This design was run with modified .lib files in place of the original ASAP7 PDK's. Gate delays, capacitances and power were changed (see the excerpt below), so these are not the results of the original ASAP7. The PDK's .lef, .gds and wire RC files are unchanged.

<file path="src/rtl/ahb_mtx_l1_in_stage.sv">
//------------------------------------------------------------------------------
// Module   : ahb_mtx_l1_in_stage
// Brief    : Layer-1 AHB matrix input stage. Holds a master address phase that
//            targets an inactive output stage and replays it to the decoder.
// Option   : AHB_MTX_L1_SEQ_CONVERT_EN - replay held SEQ transfers as NONSEQ
// Revision : 1.0 - initial release
//------------------------------------------------------------------------------
`default_nettype none

module ahb_mtx_l1_in_stage #(
  parameter int AW = 32
) (
  input  logic          HCLK,
  input  logic          HRESETn,
  input  logic          HSELS,
  input  logic [AW-1:0] HADDRS,
  input  logic [1:0]    HTRANSS,
  input  logic          HWRITES,
  input  logic [2:0]    HSIZES,
  input  logic [2:0]    HBURSTS,
  input  logic [3:0]    HPROTS,
  input  logic          HMASTLOCKS,
  input  logic          HREADYS,
  input  logic          active_dec,
  input  logic          readyout_dec,
  input  logic [1:0]    resp_dec,
  output logic          HREADYOUTS,
  output logic [1:0]    HRESPS,
  output logic          sel_op,
  output logic [AW-1:0] addr_op,
  output logic [1:0]    trans_op,
  output logic          write_op,
  output logic [2:0]    size_op,
  output logic [2:0]    burst_op,
  output logic [3:0]    prot_op,
  output logic          mastlock_op,
  output logic          ready_op,
  output logic          held_tran_op
);

  logic          r_held_tran;
  logic          r_sel;
  logic [AW-1:0] r_addr;
  logic [1:0]    r_trans;
  logic          r_write;
  logic [2:0]    r_size;
  logic [2:0]    r_burst;
  logic [3:0]    r_prot;
  logic          r_mastlock;

  logic          w_load;
  logic          w_hold_set;
  logic          w_hold_clr;
  logic [1:0]    w_trans_held;

  // The held flag gates the load, so a new phase never overwrites a pending one.
  assign w_load     = HREADYS & ~r_held_tran & HSELS;
  assign w_hold_set = w_load & HTRANSS[1] & ~active_dec;
  assign w_hold_clr = r_held_tran & active_dec & readyout_dec;

  always_ff @(posedge HCLK or negedge HRESETn) begin
    if (!HRESETn) begin
      r_held_tran <= 1'b0;
      r_sel       <= 1'b0;
      r_addr      <= '0;
      r_trans     <= 2'b00;
      r_write     <= 1'b0;
      r_size      <= 3'b000;
      r_burst     <= 3'b000;
      r_prot      <= 4'b0000;
      r_mastlock  <= 1'b0;
    end else begin
      if (w_load) begin
        r_sel      <= HSELS;
        r_addr     <= HADDRS;
        r_trans    <= HTRANSS;
        r_write    <= HWRITES;
        r_size     <= HSIZES;
        r_burst    <= HBURSTS;
        r_prot     <= HPROTS;
        r_mastlock <= HMASTLOCKS;
      end
      if (w_hold_set)
        r_held_tran <= 1'b1;
      else if (w_hold_clr)
        r_held_tran <= 1'b0;
    end
  end

`ifdef AHB_MTX_L1_SEQ_CONVERT_EN
  // Arbitration may have broken the burst, so a replayed SEQ restarts as NONSEQ.
  assign w_trans_held = (r_trans == 2'b11) ? 2'b10 : r_trans;
`else
  assign w_trans_held = r_trans;
`endif

  assign sel_op       = r_held_tran ? r_sel        : HSELS;
  assign addr_op      = r_held_tran ? r_addr       : HADDRS;
  assign trans_op     = r_held_tran ? w_trans_held : HTRANSS;
  assign write_op     = r_held_tran ? r_write      : HWRITES;
  assign size_op      = r_held_tran ? r_size       : HSIZES;
  assign burst_op     = r_held_tran ? r_burst      : HBURSTS;
  assign prot_op      = r_held_tran ? r_prot       : HPROTS;
  assign mastlock_op  = r_held_tran ? r_mastlock   : HMASTLOCKS;

  assign ready_op     = r_held_tran ? readyout_dec : HREADYS;
  assign HREADYOUTS   = r_held_tran ? 1'b0         : readyout_dec;
  assign HRESPS       = r_held_tran ? 2'b00        : resp_dec;
  assign held_tran_op = r_held_tran;

endmodule

`default_nettype wire
</file>
<file path="config.mk">
export PLATFORM = asap7
export DESIGN_NAME = ahb_mtx_l1_in_stage
export DESIGN_NICKNAME = d
export VERILOG_FILES = /design/src/rtl/ahb_mtx_l1_in_stage.sv
export SDC_FILE = /design/constraint.sdc
export NUM_CORES = 1
export LEC_CHECK = 0
export ABC_AREA = 1
export BUFFER_PORTS_ARGS = -buffer_cell BUFx2_ASAP7_75t_R
export CAP_MARGIN = 20
export CORE_UTILIZATION = 48
export CORNER = WC
export DETAILED_ROUTE_END_ITERATION = 12
export GPL_TIMING_DRIVEN = 0
export HOLD_SLACK_MARGIN = 3.0
export PLACE_DENSITY = 0.79
export SYNTH_ARGS = -nofsm -noshare
export SYNTH_HDL_FRONTEND = slang
export SYNTH_SLANG_ARGS = --single-unit
export WC_NLDM_LIB_FILES = /design/modified/asap7sc7p5t_AO_RVT_SS_nldm_211120.lib /design/modified/asap7sc7p5t_INVBUF_RVT_SS_nldm_220122.lib /design/modified/asap7sc7p5t_OA_RVT_SS_nldm_211120.lib /design/modified/asap7sc7p5t_SIMPLE_RVT_SS_nldm_211120.lib /design/modified/asap7sc7p5t_SEQ_RVT_SS_nldm_220123.lib
</file>
<file path="constraint.sdc">
# times in ps, capacitances in fF
create_clock -name HCLK -period 478 [get_ports HCLK]
set_input_delay 23.9 -clock HCLK [delete_from_list [all_inputs] [get_ports HCLK]]
set_output_delay 23.9 -clock HCLK [all_outputs]
set_load 1 [all_outputs]
</file>
<file path="asap7_excerpts/config.mk">
# Excerpt of asap7/config.mk
# The design's config.mk overrides what is set with ?=.
export DONT_USE_CELLS          = *x1p*_ASAP7* *xp*_ASAP7*
export DONT_USE_CELLS          += SDF* ICG*
export MIN_ROUTING_LAYER       ?= M2
export MIN_CLK_ROUTING_LAYER   ?= M4
export MAX_ROUTING_LAYER       ?= M7
</file>
<file path="asap7_excerpts/tech.lef">
# Excerpt of asap7/lef/asap7_tech_1x_201209.lef
LAYER M2
  TYPE ROUTING ;
  DIRECTION HORIZONTAL ;
  WIDTH 0.018 ;
  PITCH 0.045 0.036 ;
END M2
LAYER M3
  TYPE ROUTING ;
  DIRECTION VERTICAL ;
  PITCH 0.036 ;
  WIDTH 0.018 ;
END M3
LAYER M4
  TYPE ROUTING ;
  DIRECTION HORIZONTAL ;
  PITCH 0.048 ;
  WIDTH 0.024 ;
END M4
LAYER M5
  TYPE ROUTING ;
  DIRECTION VERTICAL ;
  PITCH 0.048 ;
  WIDTH 0.024 ;
END M5
LAYER M6
  TYPE ROUTING ;
  DIRECTION HORIZONTAL ;
  PITCH 0.064 ;
  WIDTH 0.032 ;
END M6
LAYER M7
  TYPE ROUTING ;
  DIRECTION VERTICAL ;
  PITCH 0.064 ;
  WIDTH 0.032 ;
  TYPE ROUTING ;
  DIRECTION VERTICAL ;
END M7
# Excerpt of asap7/lef/asap7sc7p5t_28_R_1x_220121a.lef
SITE asap7sc7p5t
  CLASS CORE ;
  SIZE 0.054 BY 0.270 ;
END asap7sc7p5t
</file>
<file path="asap7_excerpts/setRC.tcl">
# Excerpt of asap7/setRC.tcl
# Resistance in kohm and capacitance in fF, per um of wire. Final timing uses extracted values instead.
set_layer_rc -layer M2 -resistance 4.62311E-02 -capacitance 1.84542E-01
set_layer_rc -layer M3 -resistance 3.63251E-02 -capacitance 1.53955E-01
set_layer_rc -layer M4 -resistance 2.03083E-02 -capacitance 1.89434E-01
set_layer_rc -layer M5 -resistance 1.93005E-02 -capacitance 1.71593E-01
set_layer_rc -layer M6 -resistance 1.18619E-02 -capacitance 1.76146E-01
set_layer_rc -layer M7 -resistance 1.25311E-02 -capacitance 1.47030E-01
set_wire_rc -signal -resistance 3.23151E-02 -capacitance 1.73323E-01
set_wire_rc -clock -resistance 5.13971E-02 -capacitance 1.44549E-01
</file>
<file path="asap7_excerpts/modified/cells.lib">
/* Modified .lib (not the original ASAP7 values) */
/* Excerpt of the modified library that the flow read. Cells: for some kinds of gate, the type with
   the most instances after synthesis of the first run. Some cells of the worst setup path after
   layout of the first run are included. Some of that path's arcs have their delay table, with only
   the index points near the path's slews and loads. Where several tables fit an arc's edges, the
   slowest sets its delay; tables that set no delay on this path are left out. The other tables are
   samples, cut to their first index points. All files have the units and conditions of the first.
   Everything else is left out. */
/* /design/modified/asap7sc7p5t_AO_RVT_SS_nldm_211120.lib (modified) */
library (asap7sc7p5t_AO_RVT_SS_nldm_211120) {
  delay_model : table_lookup;
  capacitive_load_unit (1,ff);
  leakage_power_unit : "1pW";
  time_unit : "1ps";
  voltage_unit : "1V";
  nom_voltage : 0.63;
  lu_table_template (delay_template_7x7_x1) {
    variable_1 : input_net_transition;
    variable_2 : total_output_net_capacitance;
  }
  cell (AO21x1_ASAP7_75t_R) {
    area : 0.08748;
    leakage_power () {
      value : 1946.6;
    }
    pin (Y) {
      direction : output;
      function : "(A1 * A2) + (B)";
      timing () {
        related_pin : "B";
        timing_sense : positive_unate;
        timing_type : combinational;
        when : "(!A1 * A2)";
        cell_fall (delay_template_7x7_x1) {
          index_1 ("20, 40");
          index_2 ("0.72, 1.44");
          values ( \
            "57.9352, 65.6261", \
            "65.7483, 73.4432" \
          );
        }
      }
    }
    pin (A1) {
      direction : input;
      capacitance : 0.694583;
      rise_capacitance : 0.694583;
      fall_capacitance : 0.684531;
    }
    pin (A2) {
      direction : input;
      capacitance : 0.71314;
      rise_capacitance : 0.712819;
      fall_capacitance : 0.71314;
    }
    pin (B) {
      direction : input;
      capacitance : 0.71434;
      rise_capacitance : 0.70921;
      fall_capacitance : 0.71434;
    }
  }
}
/* /design/modified/asap7sc7p5t_INVBUF_RVT_SS_nldm_220122.lib (modified) */
library (asap7sc7p5t_INVBUF_RVT_SS_nldm_211120) {
  lu_table_template (delay_template_7x7_x1) {
    variable_1 : input_net_transition;
    variable_2 : total_output_net_capacitance;
  }
  cell (BUFx2_ASAP7_75t_R) {
    area : 0.0729;
    pin (Y) {
      direction : output;
      function : "A";
      timing () {
        related_pin : "A";
        timing_sense : positive_unate;
        timing_type : combinational;
        cell_fall (delay_template_7x7_x1) {
          index_1 ("20, 40");
          index_2 ("1.44, 2.88");
          values ( \
            "46.8009, 53.4019", \
            "56.7847, 63.3966" \
          );
        }
      }
    }
    pin (A) {
      direction : input;
      capacitance : 0.653385;
      rise_capacitance : 0.653385;
      fall_capacitance : 0.653224;
    }
  }
  cell (BUFx3_ASAP7_75t_R) {
    area : 0.08748;
    leakage_power () {
      value : 4073.54;
    }
    pin (Y) {
      direction : output;
      function : "A";
    }
    pin (A) {
      direction : input;
      capacitance : 0.758142;
      rise_capacitance : 0.758076;
      fall_capacitance : 0.758142;
    }
  }
  cell (BUFx6f_ASAP7_75t_R) {
    area : 0.1458;
    pin (Y) {
      direction : output;
      function : "A";
      timing () {
        related_pin : "A";
        timing_sense : positive_unate;
        timing_type : combinational;
        cell_rise (delay_template_7x7_x1) {
          index_1 ("40, 80, 160, 320");
          index_2 ("5.76, 11.52, 23.04, 46.08");
          values ( \
            "51.7045, 61.3031, 79.3287, 114.781", \
            "65.1638, 74.8988, 92.9949, 128.521", \
            "84.2037, 94.2338, 112.387, 147.84", \
            "109.854, 120.646, 139.022, 174.189" \
          );
        }
      }
    }
    pin (A) {
      direction : input;
      capacitance : 1.44382;
      rise_capacitance : 1.44382;
      fall_capacitance : 1.44225;
    }
  }
  cell (INVx2_ASAP7_75t_R) {
    area : 0.05832;
    leakage_power () {
      value : 1428.45;
    }
    pin (Y) {
      direction : output;
      function : "!A";
      timing () {
        related_pin : "A";
        timing_sense : negative_unate;
        timing_type : combinational;
        cell_rise (delay_template_7x7_x1) {
          index_1 ("5, 10");
          index_2 ("1.44, 2.88");
          values ( \
            "13.8688, 20.8938", \
            "16.4151, 23.5509" \
          );
        }
      }
    }
    pin (A) {
      direction : input;
      capacitance : 1.43107;
      rise_capacitance : 1.43107;
      fall_capacitance : 1.42887;
    }
  }
}
/* /design/modified/asap7sc7p5t_OA_RVT_SS_nldm_211120.lib (modified) */
library (asap7sc7p5t_OA_RVT_SS_nldm_211120) {
  lu_table_template (delay_template_7x7_x1) {
    variable_1 : input_net_transition;
    variable_2 : total_output_net_capacitance;
  }
  power_lut_template (power_template_7x7_x1) {
    variable_1 : input_transition_time;
    variable_2 : total_output_net_capacitance;
  }
  cell (OA21x2_ASAP7_75t_R) {
    area : 0.10206;
    leakage_power () {
      value : 2919.95;
    }
    pin (Y) {
      direction : output;
      function : "(A1 * B) + (A2 * B)";
      timing () {
        related_pin : "A1";
        timing_sense : positive_unate;
        timing_type : combinational;
        cell_rise (delay_template_7x7_x1) {
          index_1 ("5, 10, 20");
          index_2 ("1.44, 2.88");
          values ( \
            "41.9742, 50.0393", \
            "44.1025, 52.1787", \
            "48.9012, 56.9388" \
          );
        }
      }
      internal_power () {
        related_pin : "B";
        when : "(!A1 * A2)";
        rise_power (power_template_7x7_x1) {
          index_1 ("5, 10, 20");
          index_2 ("1.44, 2.88");
          values ( \
            "0.0936047, 0.0977167", \
            "0.092295, 0.0962622", \
            "0.090083, 0.0936754" \
          );
        }
      }
    }
    pin (A1) {
      direction : input;
      capacitance : 0.605346;
      rise_capacitance : 0.599831;
      fall_capacitance : 0.605346;
    }
    pin (A2) {
      direction : input;
      capacitance : 0.64065;
      rise_capacitance : 0.64065;
      fall_capacitance : 0.639731;
    }
    pin (B) {
      direction : input;
      capacitance : 0.627297;
      rise_capacitance : 0.627297;
      fall_capacitance : 0.620145;
    }
  }
}
/* /design/modified/asap7sc7p5t_SIMPLE_RVT_SS_nldm_211120.lib (modified) */
library (asap7sc7p5t_SIMPLE_RVT_SS_nldm_211120) {
  lu_table_template (delay_template_7x7_x1) {
    variable_1 : input_net_transition;
    variable_2 : total_output_net_capacitance;
  }
  power_lut_template (power_template_7x7_x1) {
    variable_1 : input_transition_time;
    variable_2 : total_output_net_capacitance;
  }
  cell (AND2x2_ASAP7_75t_R) {
    area : 0.08748;
    leakage_power () {
      value : 4652.43;
    }
    pin (Y) {
      direction : output;
      function : "(A * B)";
      timing () {
        related_pin : "A";
        timing_sense : positive_unate;
        timing_type : combinational;
        cell_rise (delay_template_7x7_x1) {
          index_1 ("5, 10");
          index_2 ("1.44, 2.88");
          values ( \
            "30.8814, 37.0735", \
            "32.4376, 38.6267" \
          );
        }
      }
    }
    pin (A) {
      direction : input;
      capacitance : 0.684669;
      rise_capacitance : 0.684669;
      fall_capacitance : 0.668846;
    }
    pin (B) {
      direction : input;
      capacitance : 0.750294;
      rise_capacitance : 0.749529;
      fall_capacitance : 0.750294;
    }
  }
  cell (NAND2x2_ASAP7_75t_R) {
    area : 0.1458;
    leakage_power () {
      value : 3528.84;
    }
    pin (Y) {
      direction : output;
      function : "(!A) + (!B)";
      timing () {
        related_pin : "A";
        timing_sense : negative_unate;
        timing_type : combinational;
        cell_rise (delay_template_7x7_x1) {
          index_1 ("5, 10");
          index_2 ("1.44, 2.88, 5.76");
          values ( \
            "16.7763, 22.1097, 32.623", \
            "18.5643, 23.98, 34.534" \
          );
        }
      }
    }
    pin (A) {
      direction : input;
      capacitance : 2.02408;
      rise_capacitance : 2.02408;
      fall_capacitance : 1.95527;
    }
    pin (B) {
      direction : input;
      capacitance : 2.15937;
      rise_capacitance : 2.15937;
      fall_capacitance : 2.15676;
    }
  }
  cell (NOR2x1_ASAP7_75t_R) {
    area : 0.08748;
    leakage_power () {
      value : 1501.31;
    }
    pin (Y) {
      direction : output;
      function : "(!A * !B)";
      timing () {
        related_pin : "A";
        timing_sense : negative_unate;
        timing_type : combinational;
        cell_fall (delay_template_7x7_x1) {
          index_1 ("40, 80, 160");
          index_2 ("0.72, 1.44");
          values ( \
            "25.3148, 30.329", \
            "34.8631, 41.6023", \
            "48.4907, 57.7893" \
          );
        }
      }
      internal_power () {
        related_pin : "B";
        rise_power (power_template_7x7_x1) {
          index_1 ("5, 10, 20");
          index_2 ("0.72, 1.44, 2.88");
          values ( \
            "0.157575, 0.159869, 0.161128", \
            "0.153351, 0.156101, 0.158403", \
            "0.149942, 0.15218, 0.155616" \
          );
        }
      }
    }
    pin (A) {
      direction : input;
      capacitance : 1.00602;
      rise_capacitance : 0.977008;
      fall_capacitance : 1.00602;
    }
    pin (B) {
      direction : input;
      capacitance : 1.02255;
      rise_capacitance : 1.02255;
      fall_capacitance : 1.02071;
    }
  }
  cell (OR2x2_ASAP7_75t_R) {
    area : 0.08748;
    leakage_power () {
      value : 4030.95;
    }
    pin (Y) {
      direction : output;
      function : "(A) + (B)";
      timing () {
        related_pin : "A";
        timing_sense : positive_unate;
        timing_type : combinational;
        cell_rise (delay_template_7x7_x1) {
          index_1 ("5, 10, 20");
          index_2 ("1.44, 2.88, 5.76");
          values ( \
            "31.8056, 38.2752, 49.9846", \
            "34.1016, 40.565, 52.3112", \
            "38.452, 44.8987, 56.6167" \
          );
        }
      }
    }
    pin (A) {
      direction : input;
      capacitance : 0.704821;
      rise_capacitance : 0.692318;
      fall_capacitance : 0.704821;
    }
    pin (B) {
      direction : input;
      capacitance : 0.725363;
      rise_capacitance : 0.725363;
      fall_capacitance : 0.723864;
    }
  }
  cell (TIEHIx1_ASAP7_75t_R) {
    area : 0.04374;
    leakage_power () {
      value : 2.26833;
    }
    pin (H) {
      direction : output;
      function : "1";
    }
  }
}
/* /design/modified/asap7sc7p5t_SEQ_RVT_SS_nldm_220123.lib (modified) */
library (asap7sc7p5t_SEQ_RVT_SS_nldm_220123) {
  lu_table_template (delay_template_7x7) {
    variable_1 : input_net_transition;
    variable_2 : total_output_net_capacitance;
  }
  power_lut_template (passive_power_template_7x1) {
    variable_1 : input_transition_time;
  }
  cell (DFFASRHQNx1_ASAP7_75t_R) {
    area : 0.37908;
    leakage_power () {
      value : 5125.62;
    }
    pin (QN) {
      direction : output;
      function : "IQN";
      timing () {
        related_pin : "CLK";
        timing_sense : non_unate;
        timing_type : rising_edge;
        cell_rise (delay_template_7x7) {
          index_1 ("80, 160");
          index_2 ("1.44, 2.88, 5.76");
          values ( \
            "154.002, 173.413, 205.557", \
            "176.214, 195.605, 227.727" \
          );
        }
      }
    }
    pin (CLK) {
      direction : input;
      capacitance : 0.568516;
      rise_capacitance : 0.568516;
      fall_capacitance : 0.567749;
      internal_power () {
        when : "(!D * !RESETN * !SETN * !QN)";
        rise_power (passive_power_template_7x1) {
          index_1 ("5, 10");
          values ( \
            "0.152833, 0.151701" \
          );
        }
      }
    }
    pin (D) {
      direction : input;
      capacitance : 0.691432;
      rise_capacitance : 0.691432;
      fall_capacitance : 0.683418;
    }
    pin (RESETN) {
      direction : input;
      capacitance : 0.922273;
      rise_capacitance : 0.922273;
      fall_capacitance : 0.918396;
    }
    pin (SETN) {
      direction : input;
      capacitance : 1.3446;
      rise_capacitance : 1.3446;
      fall_capacitance : 1.34393;
    }
    ff (IQN,IQNN) {
      clear : "!SETN";
      clocked_on : "CLK";
      next_state : "!D";
      preset : "!RESETN";
    }
  }
}
</file>
Results with the modified .lib:
======== The excerpt's cells in the synthesized netlist of the first run ========
cells by type
  cell type                     number  area (sq um)
  NOR2x1                        140     12.247
  DFFASRHQNx1                   48      18.196
  AO21x1                        47      4.112
  OA21x2                        46      4.695
  BUFx3                         8       0.700
  BUFx2                         6       0.437
  BUFx6f                        4       0.583
  AND2x2                        3       0.262
  INVx2                         2       0.117
  NAND2x2                       1       0.146
  OR2x2                         1       0.087
  TIEHIx1                       1       0.044
  types not in the excerpt (8)  14      2.114
  total                         321     43.740

======== Slew, load and delay along the final worst setup path of the first run ========
With extracted wires. A load is pins plus wire; the timer also models wire resistance, so a delay can differ from the table's value at that load.
start of the path
  kind .................................... flip-flop to output port
  clock arrival at the launching flip-flop .. 138.1 ps
arc by arc
  cell type    pins     edges       input wire delay (ps)  input slew (ps)  fanout  load capacitance (fF)  arc delay (ps)
  DFFASRHQNx1  CLK->QN  rise->rise  0.0                    112.7            3       3.34                   187.6
  BUFx6f       A->Y     rise->rise  0.2                    100.0            5       9.53                   76.0
  BUFx6f       A->Y     rise->rise  0.9                    45.2             10      12.20                  63.2
  NOR2x1       A->Y     rise->fall  2.9                    52.9             1       1.07                   31.1
  AO21x1       B->Y     fall->fall  0.2                    30.8             1       1.02                   65.3
  BUFx2        A->Y     fall->fall  0.1                    30.6             1       1.61                   52.8
at the end point
  arrival ................................. 618.5 ps
  data required time ...................... 454.1 ps
  slack ................................... -164.4 ps

Results with the modified .lib:
==> flow_summary_export.csv, run 1 <==
group,metric,value,unit
outcome,status,"finished, violations left",
outcome,violations,"negative setup slack",
drt,drt-m2-wl,397,um
place,post-place-ws,-14.4,ps
grt,track_usage,11.0,%
synth,yosysWarnings,1,
power_and_ir_drop,power.internal,0.000137,W
grt,grt_use_m4,3.09,%
job,drv_cap,0,
setup_path,worstSetupEndpointType,"output pin",
sta,setup_viol_count_final,99,
sta,maxSlewHeadroom,39.1,%
place,place_congestion,0.525,
sta,layout_min_cycle_time,642,ps
setup_path,r2r_cells,7,
cts,clock_path_buffers,2,
synth,ys.flop_type,"DFFASRHQNx1",
die,pin_count,106,
drt,first_pass_iters,3,
sta,worst_hold_slack,8.27,ps
sta,rsz0062_at_grt,"yes",
die,coreArea,89.8,um2
drt,wl_per_cell,1.74,um
sta,worst_clock_skew,14.3,ps
sta,worstMarginPinSlew,195,ps
drt,routed_via_density,5.93,
final_layout,syn_to_final_growth,68.0,%
power_and_ir_drop,peakVddDrop,0.00167,V
cts,clk_latency,138,ps
hold_path,hold_depth,6,
final_layout,fin_cells,715,
sta,fin_setup_tns,-11989,ps
setup_path,cp.arrival,619,ps
die,dieHeight,11.5,um
grt,m3_usage,24.4,%
drt,dr_wl_m3,668,um
cts,cts_tree,"built",
setup_path,cp_num_buf_inv,3,
setup_path,critical-path-top-delay-family,"buffers and inverters",
place,place_area,56.0,um2
setup_path,worstPathMaxFanout,10,
final_layout,drive_above_1_share,62.6,%
setup_path,cp_num_cells,5,
synth,syn_inst,321,
grt,grt_pass1_vias,4207,
sta,slew_viol_final,0,
synth,synth_top_area_share,41.6,%
grt,grtUsagem2,22.7,%
place,place.port_buffers,105,
power_and_ir_drop,p_clk_share,22.2,%
cts,cts_buffers,5,
synth,synth-seq-cells,48,
setup_path,path_cells,"BUFx6f -> BUFx6f -> NOR2x1 -> AO21x1 -> BUFx2",
synth,synth-async-reset-ratio,100,%
hold_path,hp-class,"input pin to flip-flop",
synth,syn-cell-area,43.7,um2
final_layout,diodes,0,
cts,htree_num_levels,2,
drt,vias,4241,
synth,synth_area_leaders,"DFFASRHQNx1 (42%), NOR2x1 (28%), OA21x2 (11%), AO21x1 (9.4%), BUFx12f (2.4%)",
grt,grt.busiest_layer,"M3",
power_and_ir_drop,p_sw,0.000107,W
final_layout,final_area,73.5,um2
synth,synth_area_leader_cell,"DFFASRHQNx1",
drt,postRouteWirelength,1.25,mm
sta,clock.fmax,1.56,GHz
die,die-area,133,um2
die,rows,35,
setup_path,cp.required,454,ps
synth,syn_area_per_cell,0.136,um2
final_layout,final-seq-area,18.2,um2
power_and_ir_drop,leakagePower,1120,nW
cts,clk_pin_slew,118,ps
setup_path,critPathLaunchType,"flip-flop",
grt,grt_max_degree,19,
drt,m4WireLength,124,um
power_and_ir_drop,seq_power_share,34.4,%
power_and_ir_drop,swShare,43.8,%
drt,antenna_left,0,
sta,layout_setup_ws,-164,ps
grt,grt_pass1_wl,1.94,mm
drt,drc,0,
sta,hold_viol,0,
place,placedCellCount,545,
cts,cts_root_buf,"BUFx2",
grt,overflow,0,
synth,yosysUniqueCellTypes,20,
synth,synth_seq_area_share,41.6,%
setup_path,slowest_stage,"DFFASRHQNx1",
setup_path,critical_path_class,"flip-flop to output pin",
final_layout,multi_input_area,24.9,um2
synth,yosysMostFrequentCell,"NOR2x1",
sta,period_share,134,%
drt,dr.first_iter.drc_count,66,
final_layout,fillers,405,
power_and_ir_drop,p_per_area,3340,nW/um2
die,start_util,48.7,%
final_layout,final_net_count,698,
power_and_ir_drop,p_comb_share,43.5,%
setup_path,cp_common_cell,"BUFx6f",
setup_path,cpPeakStageDelay,188,ps
synth,synthTopCellsByCount,"NOR2x1 (140), DFFASRHQNx1 (48), AO21x1 (47), OA21x2 (46), BUFx3 (8)",
die,die_x,11.5,um
place,dpl.hpwl,732,um
cts,clock-sinks,48,
flip-flops by register name (all words and copies together), names as in the netlist:
register      count
r_addr           32
r_trans           2
r_prot            4
r_sel             1
r_mastlock        1
r_burst           3
r_size            3
held_tran_op      1
r_write           1
stage by stage:
| step | power (W) | utilization, % |
|---|---|---|
| 2_1_floorplan | 0.000138 | - |
| 3_3_place_gp | 0.000162 | 61.8 |
| 3_5_place_dp | 0.000164 | 62.3 |
| 4_1_cts | 0.000238 | 77.7 |
| 5_1_grt | 0.000254 | 81.8 |
| 6_report | 0.000245 | 81.8 |
timing repair:
| item | in CTS | in global routing |
|---|---|---|
| hold endpoints to repair | 77 | 32 |
| gates resized for setup | 78 | 19 |
| pin swaps | 38 | 9 |
| setup endpoints to repair | 91 | 100 |
| setup buffers | 6 | 1 |
| gates cloned | 6 | 0 |
| hold buffers | 114 | 35 |
worst reg2reg max path: cells and delay by family (launching register included):
kind | cells | stage delay [ps]
AND/OR/NAND/NOR | 4 | 134
flip-flops | 1 | 197
buffers and inverters | 3 | 216
routing by layer:
layer / vias to the layer above / part of all wire, %
M5: 0 / 4.6
M7: - / 0
M6: 0 / 0
M2: 2241 / 32
M3: 309 / 54
M4: 68 / 10
M1: 1623 / -
cell families (layout without fill, tap and decap cells):
logic type	count (synthesis)	in the layout	synth area share, %
other	1	48	0.100
and+or+nand+nor	148	148	30.0
DFF	48	48	41.6
AOI/OAI and AO/OA	94	94	20.4
buffers and inverters	30	307	7.87
final timing paths:
path | from | endpoint | slack (ps)
min reg2reg | r_sel$_DFFE_PN0P_ | r_sel$_DFFE_PN0P_ | 131
max | held_tran_op$_DFFE_PN0P_ | addr_op[17] | -164
max reg2reg | held_tran_op$_DFFE_PN0P_ | r_addr[0]$_DFFE_PN0P_ | -104
min | HADDRS[19] | r_addr[19]$_DFFE_PN0P_ | 8
min in group asynchronous | HRESETn | r_addr[24]$_DFFE_PN0P_ | 29
max in group asynchronous | HRESETn | r_addr[8]$_DFFE_PN0P_ | 171
cells in the final DEF, fill, tap and decap left out, types with 2 or more instances in the layout:
master,count
BUFx6f,17
BUFx10,3
OA21x2,46
BUFx2,258
AND2x2,3
BUFx12f,10
NOR2x1,95
AO21x1,47
NOR2x2,46
INVx2,2
DFFASRHQNx1,48
BUFx3,10
TIEHIx1,48
INVx1,2
NAND2x2,2
power by group through the flow:
stage          Combinational [W]  Sequential, W  Clock [W]
2_1_floorplan          0.0000542      0.0000840          0
3_3_place_gp           0.0000772      0.0000851          0
3_5_place_dp           0.0000787      0.0000854          0
4_1_cts                0.0000995      0.0000841  0.0000547
5_1_grt                 0.000112      0.0000854  0.0000570
6_report                0.000107      0.0000843  0.0000544
final cells by class:
class / instances / share of cell area, %
plain buffers: 25 / 5.20
clock buffers: 8 / 1.21
inverters: 5 / 0.437
multi-input cells: 242 / 33.8
flip-flops and latches: 48 / 24.8
well taps: 70 / 2.78
tie cells: 48 / 2.86
repair buffers: 268 / 28.8
repair inverters: 1 / 0.139
No activity file was read; power rests on OpenSTA's default activity.
==> inputs of run 2 (changes only) <==
- ABC_AREA: 1 -> unset
Results with the modified .lib:
==> run 2 against run 1 <==
Compared with the run above:
- largest cell class unchanged
- clock skew rose by 0.12 ps
- critical path depth grew 1
- clock power decreased by 18%
- the run still ends with negative setup slack unresolved
- register-to-register slack got worse by 20 ps
- sequential share of layout area grew 2.1 points
==> flow_summary_export.csv, run 2 <==
group,metric,value,unit
drt,drt-m2-wl,399,um
cts,htree_num_levels,2,
drt,first_pass_iters,3,
die,rows,34,
synth,synth_area_leader_cell,"DFFASRHQNx1",
job,drv_cap,0,
drt,vias,4212,
synth,ys.flop_type,"DFFASRHQNx1",
setup_path,cp_common_cell,"BUFx12f",
setup_path,path_cells,"BUFx12 -> BUFx12f -> BUFx12f -> AND2x2 -> AO21x2 -> BUFx3",
sta,clock.fmax,1.47,GHz
sta,layout_min_cycle_time,679,ps
final_layout,syn_to_final_growth,56.0,%
grt,grt_pass1_vias,4004,
setup_path,cpPeakStageDelay,186,ps
synth,synth_area_leaders,"DFFASRHQNx1 (42%), AO21x2 (12%), AND4x1 (11%), AND2x2 (10%), AO21x1 (8.9%)",
drt,drc,0,
synth,syn_inst,324,
setup_path,critical_path_class,"flip-flop to output pin",
drt,dr.first_iter.drc_count,127,
place,place_area,55.7,um2
synth,synth_seq_area_share,41.8,%
drt,wl_per_cell,1.81,um
cts,cts_buffers,5,
drt,m4WireLength,154,um
hold_path,min_from,"readyout_dec",
synth,synth_top_area_share,41.8,%
grt,grt_use_m4,3.08,%
final_layout,diodes,0,
final_layout,final_cell_mix,"BUFx2 (198), AO21x2 (50), DFFASRHQNx1 (48), TIEHIx1 (48), INVx1 (47)",
synth,synth-seq-cells,48,
cts,clk_pin_slew,106,ps
setup_path,worstSetupEndpointType,"output pin",
drt,dr_wl_m3,608,um
final_layout,regMostFlops,"r_addr",
grt,overflow,0,
synth,synth-async-reset-ratio,100,%
drt,antenna_left,0,
setup_path,cp.arrival,655,ps
cts,cts_tree,"built",
die,die_x,11.5,um
final_layout,final_area,67.9,um2
grt,track_usage,10.5,%
outcome,status,"finished, violations left",
power_and_ir_drop,p_per_area,3620,nW/um2
final_layout,largest_reg_flops,32,
hold_path,hp-class,"input pin to flip-flop",
sta,setup_viol_count_final,100,
power_and_ir_drop,peakVddDrop,0.00141,V
final_layout,drive_above_1_share,60.8,%
synth,syn_area_per_cell,0.134,um2
die,die-area,133,um2
place,place.port_buffers,105,
cts,clock-sinks,48,
synth,yosysMostFrequentCell,"AND2x2",
setup_path,cp_num_buf_inv,4,
final_layout,mostFrequentLayoutCell,"BUFx2",
outcome,violations,"negative setup slack",
setup_path,timing.rr.start,"held_tran_op$_DFFE_PN0P_",
grt,grt_pass1_wl,1.86,mm
sta,worstMarginPinSlew,172,ps
die,pin_count,106,
die,start_util,50.1,%
sta,layout_setup_ws,-201,ps
cts,cts_root_buf,"BUFx2",
synth,synthTopCellsByCount,"AND2x2 (51), AO21x2 (50), DFFASRHQNx1 (48), INVx1 (47), AND4x1 (46)",
synth,yosysUniqueCellTypes,16,
setup_path,critical-path-top-delay-family,"buffers and inverters",
cts,clk_latency,135,ps
synth,syn-cell-area,43.5,um2
grt,grtUsagem2,23.3,%
sta,worst_clock_skew,14.4,ps
power_and_ir_drop,leakagePower,1140,nW
setup_path,worstPathMaxFanout,5,
place,dpl.hpwl,767,um
grt,m3_usage,21.6,%
setup_path,cp.required,454,ps
synth,yosysWarnings,1,
die,coreArea,86.8,um2
sta,hold_viol,0,
drt,postRouteWirelength,1.22,mm
sta,slew_viol_final,0,
final_layout,largestRegisters,"r_addr: 32 flops, r_prot: 4 flops",
grt,grt.busiest_layer,"M2",
drt,routed_via_density,6.26,
setup_path,critPathLaunchType,"flip-flop",
sta,maxSlewHeadroom,46.3,%
sta,period_share,142,%
sta,rsz0062_at_grt,"yes",
place,post-place-ws,-22.7,ps
die,dieHeight,11.5,um
cts,clock_path_buffers,2,
place,place_congestion,0.541,
final_layout,final_net_count,658,
setup_path,slowest_stage,"DFFASRHQNx1",
setup_path,cp-startpoint,"held_tran_op$_DFFE_PN0P_",
grt,grt_max_degree,22,
==> run 2: changes by cell type in the layout (fill, tap and decap cells not counted), moves of 3 or more <==
cell | before | now
AND2x2 | 3 | 42
AND2x4 | 0 | 9
AND4x1 | 0 | 46
AO21x1 | 47 | 44
AO21x2 | 0 | 50
BUFx12f | 10 | 16
BUFx2 | 258 | 198
BUFx3 | 10 | 33
BUFx6f | 17 | 11
INVx1 | 2 | 47
NOR2x1 | 95 | 1
NOR2x2 | 46 | 0
OA21x2 | 46 | 0
==> run 2: final timing paths <==
path                                            end  slack, ps  depth (start not counted)
hold reg to reg                   r_sel$_DFFE_PN0P_        121                          1
setup / recovery                        addr_op[28]       -201                          6
min in group asynchronous     r_addr[6]$_DFFE_PN0P_         27                          5
hold / removal             held_tran_op$_DFFE_PN0P_         10                          5
max in group asynchronous    r_addr[18]$_DFFE_PN0P_        264                          6
setup reg to reg             r_addr[19]$_DFFE_PN0P_       -124                          7
==> run 2: report_power, final <==
group	switching (W)	leakage, nW	internal [W]	total [W]
Clock	0.0000343	12.2	0.0000100	0.0000444
Combinational	0.0000707	980	0.0000534	0.000125
Sequential	0.00000598	143	0.0000700	0.0000761
Total	0.000111	1140	0.000133	0.000246
==> run 2: logic make-up after synthesis <==
| family | synth area share, % |
|---|---|
| buf+inv | 14.9 |
| other cells | 0.101 |
| simple gates | 22.3 |
| flops | 41.8 |
| compound gates | 20.9 |
==> run 2: final cells by class <==
cell class	count	area, um2
plain buffers	31	4.96
well taps	68	1.98
fillers	428	18.9
repair buffers	226	18.5
clock buffers	8	0.627
tie cells	48	2.10
inverters	48	2.16
flip-flops and latches	48	18.2
multi-input cells	196	19.3
==> run 2: tightest hold or removal path: stages <==
cell and delay, ps:
BUFx2 27, BUFx2 44, NAND2x1 19, BUFx2 41, AO32x1 50
==> run 2: what timing repair did <==
| item | 4_1_cts | 5_1_grt |
|---|---|---|
| gates resized for setup | 33 | 46 |
| hold endpoints to repair | 96 | 1 |
| pin swaps | 0 | 9 |
| setup buffers | 3 | 3 |
| gates cloned | 3 | 7 |
| endpoints found under the setup margin | 91 | 98 |
| hold buffers | 102 | 1 |
==> run 2: routing by layer <==
layer	up-vias	part of all wire (%)
M1	1592	-
M3	366	50
M6	0	0
M7	-	0
M2	2197	33
M4	57	13
M5	0	4.4
==> run 2: per-stage QoR <==
step	hold slack (ps)	utilization, %	TNS, ps	total power (W)	instances
finish	9.89	78.2	-14846	0.000246	673
global route	7.73	78.2	-16074	0.000255	673
CTS	4.14	75.2	-13543	0.000237	662
detailed placement	43.8	64.2	-462	0.000179	546
global placement	101	63.6	-315	0.000177	544
floorplan	-16.8	-	0	0.000149	371
==> inputs of run 3 (changes only) <==
--- a/config.mk
+++ b/config.mk
@@ -8,7 +8,9 @@
 export BUFFER_PORTS_ARGS = -buffer_cell BUFx2_ASAP7_75t_R
 export CAP_MARGIN = 20
+export CORE_ASPECT_RATIO = 0.6
 export CORE_UTILIZATION = 48
 export CORNER = WC
 export DETAILED_ROUTE_END_ITERATION = 12
+export GPL_ROUTABILITY_DRIVEN = 0
 export GPL_TIMING_DRIVEN = 0
 export HOLD_SLACK_MARGIN = 3.0
==> constraint.sdc (replaced) <==
# times in ps, capacitances in fF
create_clock -name HCLK -period 478 [get_ports HCLK]
set_input_delay 47.8 -clock HCLK [delete_from_list [all_inputs] [get_ports HCLK]]
set_output_delay 47.8 -clock HCLK [all_outputs]
set_load 1 [all_outputs]
Results with the modified .lib:
==> run 3 against run 2 <==
Compared with the run above:
- the flow still finishes with violations (negative setup slack)
- non-clock buffer count is 55 lower
- via count down 7.6%
- setup slack improved by 12 ps
- hold slack better by 3.9 ps
- sequential power shrank 0.5%
- core utilization is 8.4 points lower
- largest cell class is now multi-input gates
==> flow_summary_export.csv, run 3 (synthesis results as in run 2) <==
group,metric,value,unit
grt,grt_pass1_vias,3654,
final_layout,final_net_count,603,
grt,grt_max_degree,24,
sta,layout_min_cycle_time,667,ps
drt,routed_via_density,6.44,
power_and_ir_drop,leakagePower,1010,nW
power_and_ir_drop,peakVddDrop,0.00154,V
sta,maxSlewHeadroom,62.0,%
setup_path,critPathLaunchType,"flip-flop",
sta,fin_setup_tns,-14536,ps
final_layout,syn_to_final_growth,43.5,%
setup_path,cpPeakStageDelay,160,ps
drt,antenna_left,0,
drt,postRouteWirelength,1.10,mm
sta,setup_viol_count_final,99,
sta,period_share,140,%
cts,cts_tree,"built",
die,die-area,134,um2
grt,grt_pass1_wl,1.76,mm
drt,wl_per_cell,1.82,um
die,rows,27,
final_layout,final_cell_mix,"BUFx2 (148), AO21x2 (50), DFFASRHQNx1 (48), TIEHIx1 (48), INVx1 (47)",
place,placedCellCount,532,
setup_path,cp_common_cell,"BUFx12f",
final_layout,fillers,441,
drt,first_pass_iters,2,
cts,clock_path_buffers,2,
drt,dr.first_iter.drc_count,65,
power_and_ir_drop,p_per_area,3890,nW/um2
die,die_x,14.3,um
setup_path,cp.arrival,619,ps
outcome,status,"finished, violations left",
setup_path,worstSetupEndpointType,"output pin",
setup_path,slowest_stage,"DFFASRHQNx1",
grt,track_usage,10.1,%
die,coreArea,89.4,um2
die,start_util,48.7,%
outcome,violations,"negative setup slack",
sta,worstMarginPinSlew,122,ps
sta,hold_viol,0,
final_layout,fin_cells,604,
hold_path,hp-class,"input pin to asynchronous set/reset pin",
place,place_area,55.3,um2
final_layout,regMostFlops,"r_addr",
place,post-place-ws,-48.5,ps
drt,drc,0,
job,drv_cap,0,
cts,clk_latency,130,ps
die,dieHeight,9.37,um
setup_path,worstPathMaxFanout,8,
setup_path,path_cells,"BUFx12 -> BUFx12f -> BUFx12f -> AND2x2 -> AO21x2 -> BUFx3",
sta,worst_clock_skew,10.0,ps
setup_path,cp.required,430,ps
place,place.port_buffers,105,
cts,cts_root_buf,"BUFx4",
final_layout,drive_above_1_share,56.9,%
grt,overflow,0,
power_and_ir_drop,p_total,0.000243,W
sta,rsz0062_at_grt,"yes",
die,pin_count,106,
cts,htree_num_levels,2,
final_layout,diodes,0,
sta,layout_setup_ws,-189,ps
cts,clk_pin_slew,68,ps
cts,cts_buffers,5,
sta,clock.fmax,1.50,GHz
final_layout,final_area,62.4,um2
final_layout,mostFrequentLayoutCell,"BUFx2",
sta,slew_viol_final,0,
final_layout,largestRegisters,"r_addr: 32 flops, r_prot: 4 flops",
place,dpl.hpwl,779,um
drt,vias,3891,
setup_path,critical_path_class,"flip-flop to output pin",
final_layout,largest_reg_flops,32,
cts,clock-sinks,48,
## run 3: cell types whose count changed in the layout (fill, tap and decap cells not counted), sizes merged
cell / before / now
BUF: 265 / 209
INV: 48 / 49
## run 3: through the flow
step                hold slack (ps)  util, %
floorplan                      7.12        -
global placement                124     61.3
detailed placement             54.8     61.9
CTS                            10.4     68.9
global route                   10.6     69.9
finish                         13.8     69.9
## run 3: worst paths after layout
check | start | to | slack (ps) | cells past startpoint
worst max-delay path | held_tran_op$_DFFE_PN0P_ | addr_op[28] | -189 | 6
worst min-delay path | HRESETn | r_size[1]$_DFFE_PN0P_ | 14 | 4
worst max register to register | held_tran_op$_DFFE_PN0P_ | r_size[0]$_DFFE_PN0P_ | -125 | 7
worst min register to register | r_sel$_DFFE_PN0P_ | r_sel$_DFFE_PN0P_ | 121 | 1
max in group asynchronous | HRESETn | r_addr[11]$_DFFE_PN0P_ | 326 | 5
min in group HCLK | readyout_dec | held_tran_op$_DFFE_PN0P_ | 15 | 4
## run 3: worst max-delay path, delay by kind of cell, from the launching register on
family | cells | cell delay [ps]
flip-flops | 1 | 160
buffers and inverters | 4 | 227
AND/OR/NAND/NOR | 1 | 36
AO/OA/AOI/OAI | 1 | 64
## run 3: routing by layer
layer	up-vias	global-route usage [%]	wire [um]
M7	-	0	0
M6	0	0	0
M2	2071	24.7	442
M3	288	19.0	494
M5	0	2.07	29
M1	1482	-	-
M4	50	3.51	134
## run 3: power by group
part / internal, W / switching, W
sequential: 0.0000697 / 0.00000583
clock: 0.0000166 / 0.0000358
combinational: 0.0000476 / 0.0000666
total: 0.000134 / 0.000108
## run 3: timing repair
action,4_1_cts,5_1_grt
pin swaps,1,1
cloned,3,0
hold endpoints to repair,95,0
endpoints found under the setup margin,91,99
setup buffers,5,4
hold buffers,52,0
resized for setup,37,10
## run 3: area by class of cell
cell class,count,area (um2),share of cell area [%]
buffer,31,4.75,7.61
clock buffer,7,0.787,1.26
clock inverter,1,0.0729,0.117
inverter,48,2.14,3.43
multi-input combinational,196,19.1,30.6
sequential,48,18.2,29.1
tap,54,1.57,2.52
tie,48,2.10,3.36
timing repair buffer,171,13.7,21.9
